--- src/rtl/ahb_slave_select_ctrl.sv ---
// Address decoder and data-phase response sequencer for a three-slave AHB segment.
// It also contains the default slave, which returns a two-cycle ERROR, and a stall watchdog.
module ahb_slave_select_ctrl #(
  parameter logic [31:0] S1_BASE = 32'h0000_0000,
  parameter logic [31:0] S1_MASK = 32'hF000_0000,
  parameter logic [31:0] S2_BASE = 32'h1000_0000,
  parameter logic [31:0] S2_MASK = 32'hF000_0000,
  parameter logic [31:0] S3_BASE = 32'h2000_0000,
  parameter logic [31:0] S3_MASK = 32'hF000_0000,
  parameter int unsigned TIMEOUT = 16
) (
  input  logic        CLK,
  input  logic        RST,
  input  logic [31:0] HADDR,
  input  logic [1:0]  HTRANS,
  input  logic        HREADY_1,
  input  logic        HREADY_2,
  input  logic        HREADY_3,
  output logic        HSEL_1,
  output logic        HSEL_2,
  output logic        HSEL_3,
  output logic [1:0]  SEL,
  output logic        HREADY,
  output logic [1:0]  HRESP_DEF,
  output logic        TIMEOUT_P
);

  localparam int unsigned CntW = ($clog2(TIMEOUT + 1) > 5) ? $clog2(TIMEOUT + 1) : 5;
  localparam logic [CntW-1:0] CntMax = CntW'(TIMEOUT);

  localparam logic [1:0] StIdle = 2'd0;
  localparam logic [1:0] StErr1 = 2'd1;
  localparam logic [1:0] StErr2 = 2'd2;

  localparam logic [1:0] SelDef = 2'b11;

  logic            hit_1, hit_2, hit_3;
  logic [1:0]      dec_idx;
  logic            dec_def;
  logic            xfer_req;
  logic [1:0]      sel_q;
  logic [1:0]      state_q, state_d;
  logic            hready_def;
  logic            wait_cyc;
  logic [CntW-1:0] cnt_q, cnt_d;
  logic            unused_htrans;

  // HTRANS[0] (SEQ vs NONSEQ, BUSY vs IDLE) does not change how the decoder responds.
  assign unused_htrans = HTRANS[0];

  assign hit_1 = (HADDR & S1_MASK) == S1_BASE;
  assign hit_2 = (HADDR & S2_MASK) == S2_BASE;
  assign hit_3 = (HADDR & S3_MASK) == S3_BASE;

  always_comb begin
    HSEL_1 = hit_1;
    HSEL_2 = !hit_1 && hit_2;
    HSEL_3 = !hit_1 && !hit_2 && hit_3;
    if (HSEL_1) begin
      dec_idx = 2'b00;
    end else if (HSEL_2) begin
      dec_idx = 2'b01;
    end else if (HSEL_3) begin
      dec_idx = 2'b10;
    end else begin
      dec_idx = SelDef;
    end
  end

  assign dec_def  = (dec_idx == SelDef);
  assign xfer_req = dec_def && HTRANS[1];

  always_ff @(posedge CLK or negedge RST) begin
    if (!RST) begin
      sel_q <= SelDef;
    end else if (HREADY) begin
      sel_q <= dec_idx;
    end
  end

  assign SEL = sel_q;

  always_comb begin
    case (sel_q)
      2'b00:   HREADY = HREADY_1;
      2'b01:   HREADY = HREADY_2;
      2'b10:   HREADY = HREADY_3;
      default: HREADY = hready_def;
    endcase
  end

  always_comb begin
    state_d = state_q;
    case (state_q)
      StIdle:  if (HREADY && xfer_req) state_d = StErr1;
      StErr1:  state_d = StErr2;
      StErr2:  state_d = xfer_req ? StErr1 : StIdle;
      default: state_d = StIdle;
    endcase
  end

  always_ff @(posedge CLK or negedge RST) begin
    if (!RST) begin
      state_q <= StIdle;
    end else begin
      state_q <= state_d;
    end
  end

  assign hready_def = (state_q != StErr1);
  assign HRESP_DEF  = ((sel_q == SelDef) && (state_q != StIdle)) ? 2'b01 : 2'b00;

  // Watchdog only observes slave stalls; the default slave's own wait cycle is excluded.
  assign wait_cyc = !HREADY && (sel_q != SelDef);

  always_comb begin
    cnt_d = cnt_q;
    if (HREADY) begin
      cnt_d = '0;
    end else if (wait_cyc && (cnt_q != CntMax)) begin
      cnt_d = cnt_q + CntW'(1);
    end
  end

  always_ff @(posedge CLK or negedge RST) begin
    if (!RST) begin
      cnt_q <= '0;
    end else begin
      cnt_q <= cnt_d;
    end
  end

  // Pulse during the TIMEOUT-th consecutive wait cycle, which is when the count reaches TIMEOUT.
  assign TIMEOUT_P = wait_cyc && (cnt_q == (CntMax - CntW'(1)));

endmodule
--- config.mk ---
export PLATFORM = ihp-sg13g2
export DESIGN_NAME = ahb_slave_select_ctrl
export DESIGN_NICKNAME = d
export VERILOG_FILES = /design/src/rtl/ahb_slave_select_ctrl.sv
export SDC_FILE = /design/constraint.sdc
export NUM_CORES = 1
export LEC_CHECK = 0
export ABC_AREA = 1
export BUFFER_PORTS_ARGS = -buffer_cell sg13g2_buf_2
export CAP_MARGIN = 25
export CORE_MARGIN = 22
export CORE_UTILIZATION = 25
export DETAILED_ROUTE_END_ITERATION = 7
export PLACE_DENSITY_LB_ADDON = 0.08
export SETUP_SLACK_MARGIN = 0.3
export SLEW_MARGIN = 20
export SYNTH_ARGS = -nofsm -noshare
export SYNTH_HDL_FRONTEND = slang
export SYNTH_SLANG_ARGS = --single-unit
--- constraint.sdc ---
create_clock -name CLK -period 1.4 [get_ports CLK]
set_input_delay 0.21 -clock CLK [delete_from_list [all_inputs] [get_ports CLK]]
set_output_delay 0.21 -clock CLK [all_outputs]
set_load 0.005 [all_outputs]
Word-level counts from Yosys, hierarchy flattened
Cells that the tools add are included.
Word-level totals
  flip-flop bits (word level): 9
  output and inout bits: 9
  word-level logic and storage cells: 44
Cells by class
  add/subtract/negate cells: 1
  equal/unequal tests: 13
  mux-type cells: 10
  reductions and logical operators: 17
Operator list (number)
  32-bit zero test: 1
  5-bit two-way mux: 2
  1-bit logical AND: 9
  2-bit equality test, second input constant: 4
  2-bit two-way mux: 3
  2-bit case mux with 3 select lines: 1
  5-bit by 1-bit adder with 5-bit output, second input constant: 1
  5-bit by 4-bit equality test with 1-bit output, second input constant: 1
  5-bit inequality test, second input constant: 1
  2-bit by 1-bit equality test with 1-bit output, second input constant: 2
  4-bit by 1-bit equality test with 1-bit output, second input constant: 1
  4-bit by 2-bit equality test with 1-bit output, second input constant: 1
  2-bit zero test: 2
  2-bit inequality test, second input constant: 2
  2-bit nonzero test: 2
  1-bit zero test: 3
  1-bit two-way mux: 3
  1-bit case mux with 3 select lines: 1
  2-bit by 1-bit inequality test with 1-bit output, second input constant: 1

Depth between registers and ports, before layout
Gate-level depths: netlist of run 1.
  depth after elaboration: 12
  depth in mapped cells: 7

Worst setup path after synthesis of run 1
Ideal clock, no wire load.
  path kind: reg2out
  start: register sel_q[1] (netlist: SEL[1])
  end: output port TIMEOUT_P
  data arrival time: 609 ps
  data required time: 1190 ps
  setup slack: 581 ps
  stages on the path, launching flop included: 6
  cells stage by stage: dfrbpq_1 -> inv_4 -> nor2_2 -> nand2b_2 -> nand2_2 -> nor3_1
On the way
  longest elaborated chain between the ends: 5
  elaborated cells between the ends (all ways): 8
Ends and longest elaborated chain
  from (decl): line 41  | logic [1:0] sel_q;
  from (signal assigned): line 75  | sel_q <= SelDef;
  from (signal assigned): line 77  | sel_q <= dec_idx;
  2-bit equality test, or another cell as far along: line 84  | case (sel_q)
  1-bit case mux with 3 select lines *: line 84
  named net HREADY: line 23  | output logic HREADY,
  1-bit zero test *: line 114  | assign wait_cyc = !HREADY && (sel_q != SelDef);
  1-bit logical AND *: line 114
  1-bit logical AND *: line 134  | assign TIMEOUT_P = wait_cyc && (cnt_q == (CntMax - CntW'(1)));
  to (decl): line 25  | output logic TIMEOUT_P
Mark *: on every way through the listed nets, which the timed path passes. The rest lies on a longest branch.

Worst setup path after layout of run 1
  start: register sel_q[1] (netlist: SEL[1])
  end: output port HREADY
On the way
  longest elaborated chain between the ends: 2
  elaborated cells between the ends (all ways): 4
Ends and longest elaborated chain (line)
  2-bit equality test, or another cell as far along: 84
  1-bit case mux with 3 select lines *: 84
  to (decl): 23
Mark *: on every way between the ends. The rest lies on a longest branch, timed or not.

==> impl_metrics.csv, run 1 <==
group,metric,value,unit
finish,final_cell_mix,"21 x buf_2, 15 x nand2_1, 9 x nor2_1, 9 x buf_1, 7 x inv_1",
timing,drv_fanout,0,
critical_path,critPathLaunchType,"register",
synth,synth_nets,115,
cts,path_clk_slew,0.06,ns
power,p_clk_share,10.9,%
route,drc,0,
timing,rsz0062_at_grt,"yes",
place,portBuffers,17,
finish,antenna_cells,0,
cts,cts_root_buf,"buf_2",
cts,cts_tree,"done",
grt,first_global_vias,562,
finish,synthToLayoutAreaGrowth,27.32,%
critical_path,cp_max_fo,6,
cts,cts_num_sinks,9,
finish,nets,146,
power,sw_frac_of_total,31.86,%
route,vias_per_cell,4.972,
route,wl_metal4,0,um
power,power,0.9265,mW
cts,cts_made_buffers,3,
route,route.metal3.wl,811,um
cts,clk-insertion-delay-late,0.16,ns
cts,htree_levels,1,
critical_path,timing.rr.start,"SEL[1]$_DFFE_PN1P_",
synth,synth_area_leader_cell,"dfrbpq_1",
power,leakagePower,162.1,nW
outcome,run_status,"completed",
power,comb_power_share,37.3,%
finish,layout_commonest_cell,"buf_2",
place,dp_hpwl,1.630,mm
die,core_area,3803,um^2
power,peakVddDrop,2667,uV
synth,yosys.cell_types.count,18,
critical_path,ff2ff_path_depth,8,
critical_path,r2r_setup_slack,0.53,ns
finish,fin_util,33.35,%
grt,grt_pass1_wl,3.369,mm
timing,period_minus_slack,1.048,ns
power,powerDensity,730.5,nW/um^2
critical_path,critPathCaptureType,"output port",
cts,clockBufferDepth,2,
power,seq_power_share,51.7,%
timing,min_period_over_period,74.82,%
synth,syn_area,996.1,um^2
min_path,min-delay-path-class,"in2async",
critical_path,crit_arrival,0.84,ns
route,wl,2.087,mm
grt,grt_use_total,2.818,%
finish,drive_gt1_share,36.79,%
place,routabilityCongestion,0.4683,
route,drt_iter0_drc,13,
critical_path,critPathKind,"reg2out",
run,maxCapViolCount,0,
critical_path,r2r-end,"cnt_q[4]$_DFFE_PN0P_",
timing,holdWs,0.2074,ns
timing,worst_slew_pin_slew,0.2397,ns
grt,grt_overflow,0,
die,std_cell_rows,16,
synth,ys_seq_area_share,44.26,%
route,firstDrtPassIters,4,
critical_path,startpoint,"SEL[1]$_DFFE_PN1P_",
synth,synth_top_cell_area_share,44.26,%
grt,grt_max_degree,9,
die,well_tap_count,0,
synth,avgSynthCellArea,13.11,um^2
critical_path,cp.required,1.19,ns
timing,clock.fmax,0.9546,GHz
timing,finalSetupTns,0,ns
route,vias,527,
synth,synth-seq-cells,9,
die,ios,48,
grt,antenna_found_initial,0,
die,die_area,11470,um^2
timing,finClkSkew,0.002296,ns
power,power_switching,0.2952,mW
die,die_w,107.1,um
timing,finalSetupViolations,0,
die,start_util,26.19,%
die,fp.dieH,107.1,um
synth,synthCells,76,
critical_path,critPathCapture,"HREADY",
power,p_int,0.6311,mW
synth,synth.area.top_cells,"dfrbpq_1 44%, nand2_1 11%, nor2_1 7.3%, a21oi_1 5.5%, nor2b_1 4.6%",
route,wl_metal2,1.276,mm
timing,hold_viol,0,
synth,ys_warn_count,1,
timing,relSlewSlack,90.44,%
timing,slew_viol_final,0,
route,antenna_left,0,
route,wl_per_cell,19.69,um
==> final cells by class <==
class / count / area [um^2]
flip-flops and latches: 9 / 448.2
multi-input cells: 54 / 475.4
clock buffers: 3 / 27.22
inverters: 11 / 76.20
repair buffers: 27 / 228.6
tie cells: 1 / 7.258
fillers: 263 / 2535
clock inverters: 1 / 5.443
==> cell families after synthesis <==
family | share of synthesized area (%)
other | 0.7286
buffers and inverters | 8.379
and+or+nand+nor | 40.26
AOI/OAI and AO/OA | 6.375
DFF | 44.26
==> timing repair <==
action                                  4_1_cts  5_1_grt
pin swaps                                     1        1
hold buffers                                  0        0
resized for setup                             3        4
endpoints found under the setup margin        1        2
setup buffers                                 5        4
==> layer usage <==
metal   vias up  GRT usage [%]  part of all wire [%]
Metal1      304              -                     -
Metal2      223          7.244                    61
Metal3        0          4.406                    39
Metal4        0              0                     0
Metal5        -              0                     0
==> worst min-delay path by stage <==
stage | endpoint | startpoint | slack, ns | cells after the start
after floorplan | state_q[1]$_DFFE_PN0P_ | state_q[0]$_DFFE_PN0P_ | 0.27 | 2
after global placement | state_q[1]$_DFFE_PN0P_ | state_q[0]$_DFFE_PN0P_ | 0.30 | 2
after detailed placement | state_q[1]$_DFFE_PN0P_ | state_q[0]$_DFFE_PN0P_ | 0.29 | 2
after CTS | cnt_q[4]$_DFFE_PN0P_ | RST | 0.20 | 1
after global routing | cnt_q[4]$_DFFE_PN0P_ | RST | 0.19 | 1
final | cnt_q[4]$_DFFE_PN0P_ | RST | 0.21 | 1
==> critical path: stages, from the launching register on <==
cell,delay [ns]
dfrbpq_2,0.24
buf_1,0.09
a21oi_1,0.06
nand2_1,0.05
nand2_2,0.08
buf_2,0.09
buf_2,0.07
==> through the flow <==
| step | worst slack [ns] | instances | cell area, um^2 |
|---|---|---|---|
| floorplan | 0.5807 | 76 | 996.1 |
| CTS | 0.3172 | 102 | 1225 |
| finish | 0.3525 | 106 | 1268 |
| detailed placement | 0.3983 | 93 | 1150 |
| global route | 0.2683 | 106 | 1268 |
| global placement | 0.4115 | 93 | 1150 |
==> Yosys cell counts, drive strengths merged <==
| master | n |
|---|---|
| o21ai | 1 |
| nor2b | 6 |
| nor3 | 5 |
| nand3 | 4 |
| nand2 | 17 |
| dfrbpq | 9 |
| tielo | 1 |
| nand4 | 1 |
| inv | 11 |
| a21oi | 6 |
| buf | 1 |
| nand2b | 1 |
| nor2 | 13 |
==> flip-flops by register name (all words and copies together) (netlist names) <==
register / flops
state_q: 2
cnt_q: 5
SEL: 2
==> power by group through the flow <==
stage          logic (mW)  clock network, mW  registers, mW
2_1_floorplan       0.192                  0          0.473
3_3_place_gp        0.294                  0          0.483
3_5_place_dp        0.290                  0          0.484
4_1_cts             0.322              0.107          0.481
5_1_grt             0.395              0.118          0.485
6_report            0.346              0.101          0.479
Power figures use the tool's default switching activity.
==> run 2, diff against run 1 <==
--- a/config.mk
+++ b/config.mk
@@ -5,12 +5,12 @@
 export SDC_FILE = /design/constraint.sdc
 export NUM_CORES = 1
 export LEC_CHECK = 0
-export ABC_AREA = 1
+export ABC_AREA = 0
 export BUFFER_PORTS_ARGS = -buffer_cell sg13g2_buf_2
 export CAP_MARGIN = 25
-export CORE_MARGIN = 22
-export CORE_UTILIZATION = 25
+export CORE_AREA = 22 22 85 88
 export DETAILED_ROUTE_END_ITERATION = 7
+export DIE_AREA = 0 0 107 110
 export PLACE_DENSITY_LB_ADDON = 0.08
 export SETUP_SLACK_MARGIN = 0.3
 export SLEW_MARGIN = 20
==> constraint.sdc (replaced) <==
create_clock -name CLK -period 1.05 [get_ports CLK]
set_input_delay 0.1575 -clock CLK [delete_from_list [all_inputs] [get_ports CLK]]
set_output_delay 0.1575 -clock CLK [all_outputs]
set_load 0.005 [all_outputs]
==> run 2 against run 1 <==
Against the previous run: clock skew rose by 0.0021 ns; global-route usage is 0.31 points lower; first-iteration DRC count increased by 77%; final cell count down 12%; power shrank 8.4%; synthesized cell count decreased by 28%; combinational power is 45% lower; largest cell class is now registers.
==> impl_metrics.csv, run 2 <==
group,metric,value,unit
route,drt_iter0_drc,23,
synth,synth_nets,94,
critical_path,cp_max_fo,3,
route,drc,0,
route,vias_per_cell,4.892,
die,core_area,4041,um^2
finish,nets,133,
timing,hold_viol,0,
synth,synth.area.mux_share,4.303,%
finish,num-fill-cells,284,
min_path,min-delay-path-class,"in2reg",
die,die_area,11770,um^2
route,route.metal3.wl,1.020,mm
timing,worst_slew_pin_slew,0.2336,ns
power,comb_power_share,22.5,%
timing,relSlewSlack,90.68,%
die,std_cell_rows,17,
synth,synth_top_cell_area_share,49.80,%
synth,synth_area_leader_cell,"dfrbpq_1",
timing,slew_viol_final,0,
cts,htree_levels,1,
synth,synth.area.top_cells,"dfrbpq_1 50%, nor2_1 6.6%, nand2_1 4.9%, xor2_1 4.9%, mux4_1 4.3%",
power,powerDensity,655.8,nW/um^2
cts,clockBufferDepth,2,
power,peakVddDrop,2930,uV
critical_path,crit_arrival,0.89,ns
route,wl_metal4,0,um
cts,cts_made_buffers,3,
synth,ys_seq_area_share,49.80,%
min_path,min-delay-start,"HTRANS[1]",
synth,yosys.area_share.simple,27.25,%
place,portBuffers,17,
critical_path,crit_buf_inv,1,
place,routabilityCongestion,0.5235,
place,dp_hpwl,1.506,mm
outcome,run_status,"completed",
finish,largest_reg_flops,5,
synth,synth-seq-cells,9,
synth,synth.most_common_cell,"dfrbpq_1",
finish,regArea,446.3,um^2
route,firstDrtPassIters,4,
synth,yosys.cell_types.count,20,
synth,avgSynthCellArea,16.10,um^2
synth,ys.flop_type,"dfrbpq_1",
finish,multi_input_area,401.0,um^2
timing,finClkSkew,0.004391,ns
run,maxCapViolCount,0,
die,ios,48,
timing,rsz0062_at_grt,"yes",
synth,synth_compound_area_share,5.123,%
finish,antenna_cells,0,
route,vias,455,
route,wl,1.998,mm
critical_path,ff2ff_path_depth,5,
power,p_clk_share,16.0,%
synth,ys_warn_count,1,
synth,syn_area,885.4,um^2
power,p_int,0.6706,mW
grt,first_global_vias,505,
finish,layout_commonest_cell,"buf_2",
timing,finalSetupTns,0,ns
timing,drv_fanout,0,
route,antenna_left,0,
finish,synthToLayoutAreaGrowth,46.11,%
min_path,holdPathStages,3,
critical_path,critPathLaunchType,"register",
die,start_util,21.91,%
finish,drive_gt1_share,32.26,%
power,leakagePower,175.9,nW
cts,path_clk_slew,0.06,ns
critical_path,startpoint,"state_q[1]$_DFFE_PN0P_",
critical_path,critPathCaptureType,"output port",
timing,clock.fmax,0.9535,GHz
power,power,0.8484,mW
critical_path,critPathSlowestCell,"mux4_1",
critical_path,timing.rr.start,"state_q[1]$_DFFE_PN0P_",
timing,min_period_over_period,99.88,%
timing,period_minus_slack,1.049,ns
power,power_switching,0.1775,mW
critical_path,critPathKind,"reg2out",
grt,antenna_found_initial,0,
die,fp.dieH,110,um
cts,cts_num_sinks,9,
finish,largest-register,"cnt_q",
grt,grt_pass1_wl,3.052,mm
timing,finalSetupViolations,0,
die,die_w,107,um
grt,grt_max_degree,9,
critical_path,cp.required,0.89,ns
critical_path,crit_chain,"nand2b_1, mux4_1, nor4_2, buf_2",
synth,synthCells,55,
critical_path,slowest_delay,0.24,ns
critical_path,path_delay_family,"multiplexers",
cts,cts_root_buf,"buf_2",
grt,grt_overflow,0,
cts,cts_tree,"done",
finish,final_cell_mix,"19 x buf_2, 17 x buf_1, 7 x inv_1, 6 x dfrbpq_1, 6 x nand2_1",
power,sw_frac_of_total,20.93,%
die,well_tap_count,0,
grt,grt_use_total,2.507,%
cts,clk-insertion-delay-late,0.16,ns
route,wl_metal2,978,um
route,wl_per_cell,21.48,um
synth,synthXorXnorAreaFrac,6.557,%
synth,synth_comb_area_leader,"simple AND/OR/NAND/NOR gates",
timing,holdWs,0.1435,ns
power,seq_power_share,61.5,%
synth,synth_common_cells,"9 x dfrbpq_1, 8 x nor2_1, 6 x inv_1, 6 x nand2_1",
critical_path,cp.depth,4,
==> run 2: power groups by stage <==
stage | Sequential, mW | Combinational (mW) | Clock [mW]
3_5_place_dp | 0.526 | 0.139 | 0
6_report | 0.522 | 0.191 | 0.136
2_1_floorplan | 0.520 | 0.0934 | 0
4_1_cts | 0.522 | 0.179 | 0.141
5_1_grt | 0.523 | 0.209 | 0.155
3_3_place_gp | 0.526 | 0.140 | 0
==> run 2: path summary, 6_finish.rpt <==
kind                                                to  slack [ns]
worst max-delay path                         TIMEOUT_P       0.001
worst min-delay path            state_q[0]$_DFFE_PN0P_        0.14
worst max register to register  state_q[0]$_DFFE_PN0P_        0.18
worst min register to register  state_q[0]$_DFFE_PN0P_        0.28
max in group asynchronous         cnt_q[0]$_DFFE_PN0P_        0.59
min in group asynchronous       state_q[0]$_DFFE_PN0P_        0.16
==> run 2: layer usage <==
layer	share of wire, %	vias up	GRT usage (%)
Metal2	49	195	5.678
Metal5	0	-	0
Metal1	-	260	-
Metal3	51	0	4.459
Metal4	0	0	0
==> run 2: layout make-up <==
cell class                 count  area share, %
clock inverter                 1         0.4208
clock buffer                   3          2.104
tie                            1         0.5610
sequential                     9          34.50
inverter                       6          2.525
multi-input combinational     37          31.00
timing repair buffer          36          28.89
==> run 2: timing repair <==
item / 4_1_cts / 5_1_grt
setup endpoints to repair: 13 / 15
hold buffers: 0 / 0
setup buffers: 12 / 4
resized for setup: 10 / 4
pin swaps: 7 / 4
==> run 2: worst register-to-register path: cells and delay by family (launching register included) <==
kind                   cells  stage delay (ns)
buffers and inverters      1             0.12
DFF                        1             0.20
and+or+nand+nor            3             0.22
muxes                      1             0.21
==> run 2: per-stage QoR <==
| step | utilization (%) | setup slack, ns | cells | instance area, um^2 |
|---|---|---|---|---|
| 2_1_floorplan | - | 0.2184 | 55 | 894.5 |
| 3_3_place_gp | 25.73 | 0.06680 | 73 | 1040 |
| 3_5_place_dp | 25.73 | 0.08269 | 73 | 1040 |
| 4_1_cts | 30.18 | -0.02318 | 89 | 1219 |
| 5_1_grt | 32.02 | -0.05906 | 93 | 1294 |
| 6_report | 32.02 | 0.001219 | 93 | 1294 |
==> run 2: cells by family after synthesis <==
kind of cell           after synthesis
AO/OA/AOI/OAI                        5
XOR/XNOR                             4
buffers and inverters                8
flip-flops                           9
multiplexers                         1
other                                1
AND/OR/NAND/NOR                     27
==> run 3, diff against run 2 <==
==> constraint.sdc (replaced) <==
create_clock -name CLK -period 1.15 [get_ports CLK]
set_input_delay 0.1725 -clock CLK [delete_from_list [all_inputs] [get_ports CLK]]
set_output_delay 0.1725 -clock CLK [all_outputs]
set_load 0.005 [all_outputs]
==> run 3 against run 2 <==
Against the previous run: critical path depth grew 8; cell area shrank 6.0%; final cell count shrank 1.1%; sequential power shrank 8.6%; utilization shrank 1.9 points; hold slack gained 0.022 ns; register-to-register slack lost 0.09 ns; first-iteration DRC count shrank 48%; critical path type is now reg2reg; largest power group unchanged.
==> impl_metrics.csv, run 3 (same netlist as run 2, synthesis figures left out) <==
group,metric,value,unit
timing,relSlewSlack,90.22,%
finish,final_cell_mix,"23 x buf_2, 14 x buf_1, 7 x inv_1",
place,routabilityCongestion,0.5270,
grt,grt_use_total,2.750,%
route,wl_per_cell,22.65,um
finish,fin_area,1216,um^2
die,well_tap_count,0,
finish,largest_reg_flops,5,
timing,finClkSkew,0.002178,ns
power,powerDensity,651.3,nW/um^2
power,leakagePower,177.2,nW
timing,hold_viol,0,
place,dpl-instance-area,1034,um^2
cts,htree_levels,1,
critical_path,cp_max_fo,2,
finish,layout_commonest_cell,"buf_2",
timing,period_minus_slack,1.058,ns
die,die_w,107,um
cts,holdBufCountCts,0,
power,sw_frac_of_total,21.31,%
cts,clockBufferDepth,2,
route,vias,455,
min_path,min-delay-path-class,"in2reg",
critical_path,cp.required,1.20,ns
place,pre_cts_ws,0.1713,ns
critical_path,critPathCaptureType,"register",
cts,clk-insertion-delay-late,0.16,ns
finish,drive_gt1_share,32.61,%
grt,antenna_found_initial,0,
critical_path,critPathSlowestCell,"dfrbpq_2",
place,dp_hpwl,1.513,mm
finish,antenna_cells,0,
finish,nets,132,
grt,grt_max_degree,9,
power,power,0.7918,mW
finish,synthToLayoutAreaGrowth,37.30,%
timing,worst_slew_pin_slew,0.2452,ns
outcome,run_status,"completed",
route,drt_iter0_drc,12,
cts,cts_made_buffers,3,
critical_path,critPathMostFrequentCell,"buf_1",
critical_path,crit_arrival,1.10,ns
cts,path_clk_slew,0.05,ns
cts,cts_root_buf,"buf_2",
route,firstDrtPassIters,4,
route,vias_per_cell,4.946,
critical_path,critPathKind,"reg2reg",
die,std_cell_rows,17,
run,maxCapViolCount,0,
finish,largest-register,"cnt_q",
power,p_clk_share,15.5,%
critical_path,critPathLaunchType,"register",
power,peakVddDrop,5098,uV
timing,min_period_over_period,91.96,%
finish,multi_input_area,390.1,um^2
finish,final_cell_count_no_fill,92,
cts,cts_tree,"done",
cts,cts_num_sinks,9,
critical_path,slowest_delay,0.20,ns
timing,finalSetupViolations,0,
die,fp.dieH,110,um
route,drc,0,
place,dp.cells,72,
finish,regArea,446.3,um^2
power,seq_power_share,60.2,%
critical_path,crit_chain,"nand2b_1, buf_1, buf_1, buf_1, buf_1, buf_1, buf_1, buf_1, buf_1, buf_1, buf_1, inv_1",
power,power_switching,0.1687,mW
die,ios,48,
power,p_int,0.6229,mW
power,comb_power_share,24.3,%
timing,clock.fmax,0.9456,GHz
grt,grt_pass1_wl,3.412,mm
timing,drv_fanout,0,
die,start_util,21.91,%
timing,slew_viol_final,0,
finish,num-fill-cells,295,
die,core_area,4041,um^2
die,die_area,11770,um^2
place,portBuffers,17,
finish,fin_util,30.09,%
route,antenna_left,0,
critical_path,ff2ff_path_depth,12,
timing,rsz0062_at_grt,"yes",
grt,first_global_vias,512,
route,wl,2.084,mm
grt,grt_overflow,0,
min_path,holdPathStages,3,
timing,setup_ws,0.09242,ns
[run 3: changes by cell type in the layout (fill, tap and decap cells not counted), sizes merged]
cell	before	now
buf	39	38
[run 3: through the flow]
step / hold WS (ns) / setup TNS, ns
6_report: 0.1657 / 0
5_1_grt: 0.1538 / -0.002236
4_1_cts: 0.1570 / 0
3_5_place_dp: 0.2775 / 0
3_3_place_gp: 0.2786 / 0
2_1_floorplan: 0.2561 / 0
[run 3: worst paths after layout]
check                                            start                     end  slack [ns]
worst max-delay path            state_q[1]$_DFFE_PN0P_  state_q[1]$_DFFE_PN0P_        0.09
worst min-delay path                         HTRANS[1]  state_q[0]$_DFFE_PN0P_        0.17
worst max register to register  state_q[1]$_DFFE_PN0P_  state_q[1]$_DFFE_PN0P_        0.09
worst min register to register  state_q[0]$_DFFE_PN0P_  state_q[0]$_DFFE_PN0P_        0.28
max in group asynchronous                          RST    cnt_q[4]$_DFFE_PN0P_        0.67
min in group asynchronous                          RST      SEL[1]$_DFFE_PN1P_        0.18
[run 3: area by class of cell]
cell class | instances | share of cell area, %
tie | 1 | 0.5970
multi-input combinational | 37 | 32.09
inverter | 6 | 2.687
clock buffer | 3 | 2.239
timing repair buffer | 35 | 25.22
sequential | 9 | 36.72
clock inverter | 1 | 0.4478
[run 3: layer usage]
layer   routed length [um]  share of wire (%)  track usage (%)  vias to the layer above
Metal1                   -                  -                -                      257
Metal2                1109                 53            6.822                      196
Metal3                 972                 47            4.427                        2
Metal4                   2              0.096                0                        0
Metal5                   0                  0                0                        -
[run 3: worst max-delay path, delay by kind of cell (launching register included)]
| kind | cells | cell delay, ns |
|---|---|---|
| buffers and inverters | 11 | 0.66 |
| and+or+nand+nor | 1 | 0.09 |
| DFF | 1 | 0.20 |
[run 3: repair_timing]
| action | in CTS | in global routing |
|---|---|---|
| pin swaps | 0 | 2 |
| endpoints found under the hold margin | 0 | 0 |
| setup buffers | 13 | 3 |
| gates resized for setup | 4 | 5 |
| endpoints found under the setup margin | 9 | 13 |
[run 3: power groups by stage]
| stage | sequential [mW] | clock (mW) | combinational, mW |
|---|---|---|---|
| 4_1_cts | 0.475 | 0.130 | 0.170 |
| 3_3_place_gp | 0.480 | 0 | 0.127 |
| 3_5_place_dp | 0.479 | 0 | 0.126 |
| 2_1_floorplan | 0.475 | 0 | 0.0853 |
| 6_report | 0.477 | 0.123 | 0.192 |
| 5_1_grt | 0.478 | 0.143 | 0.216 |
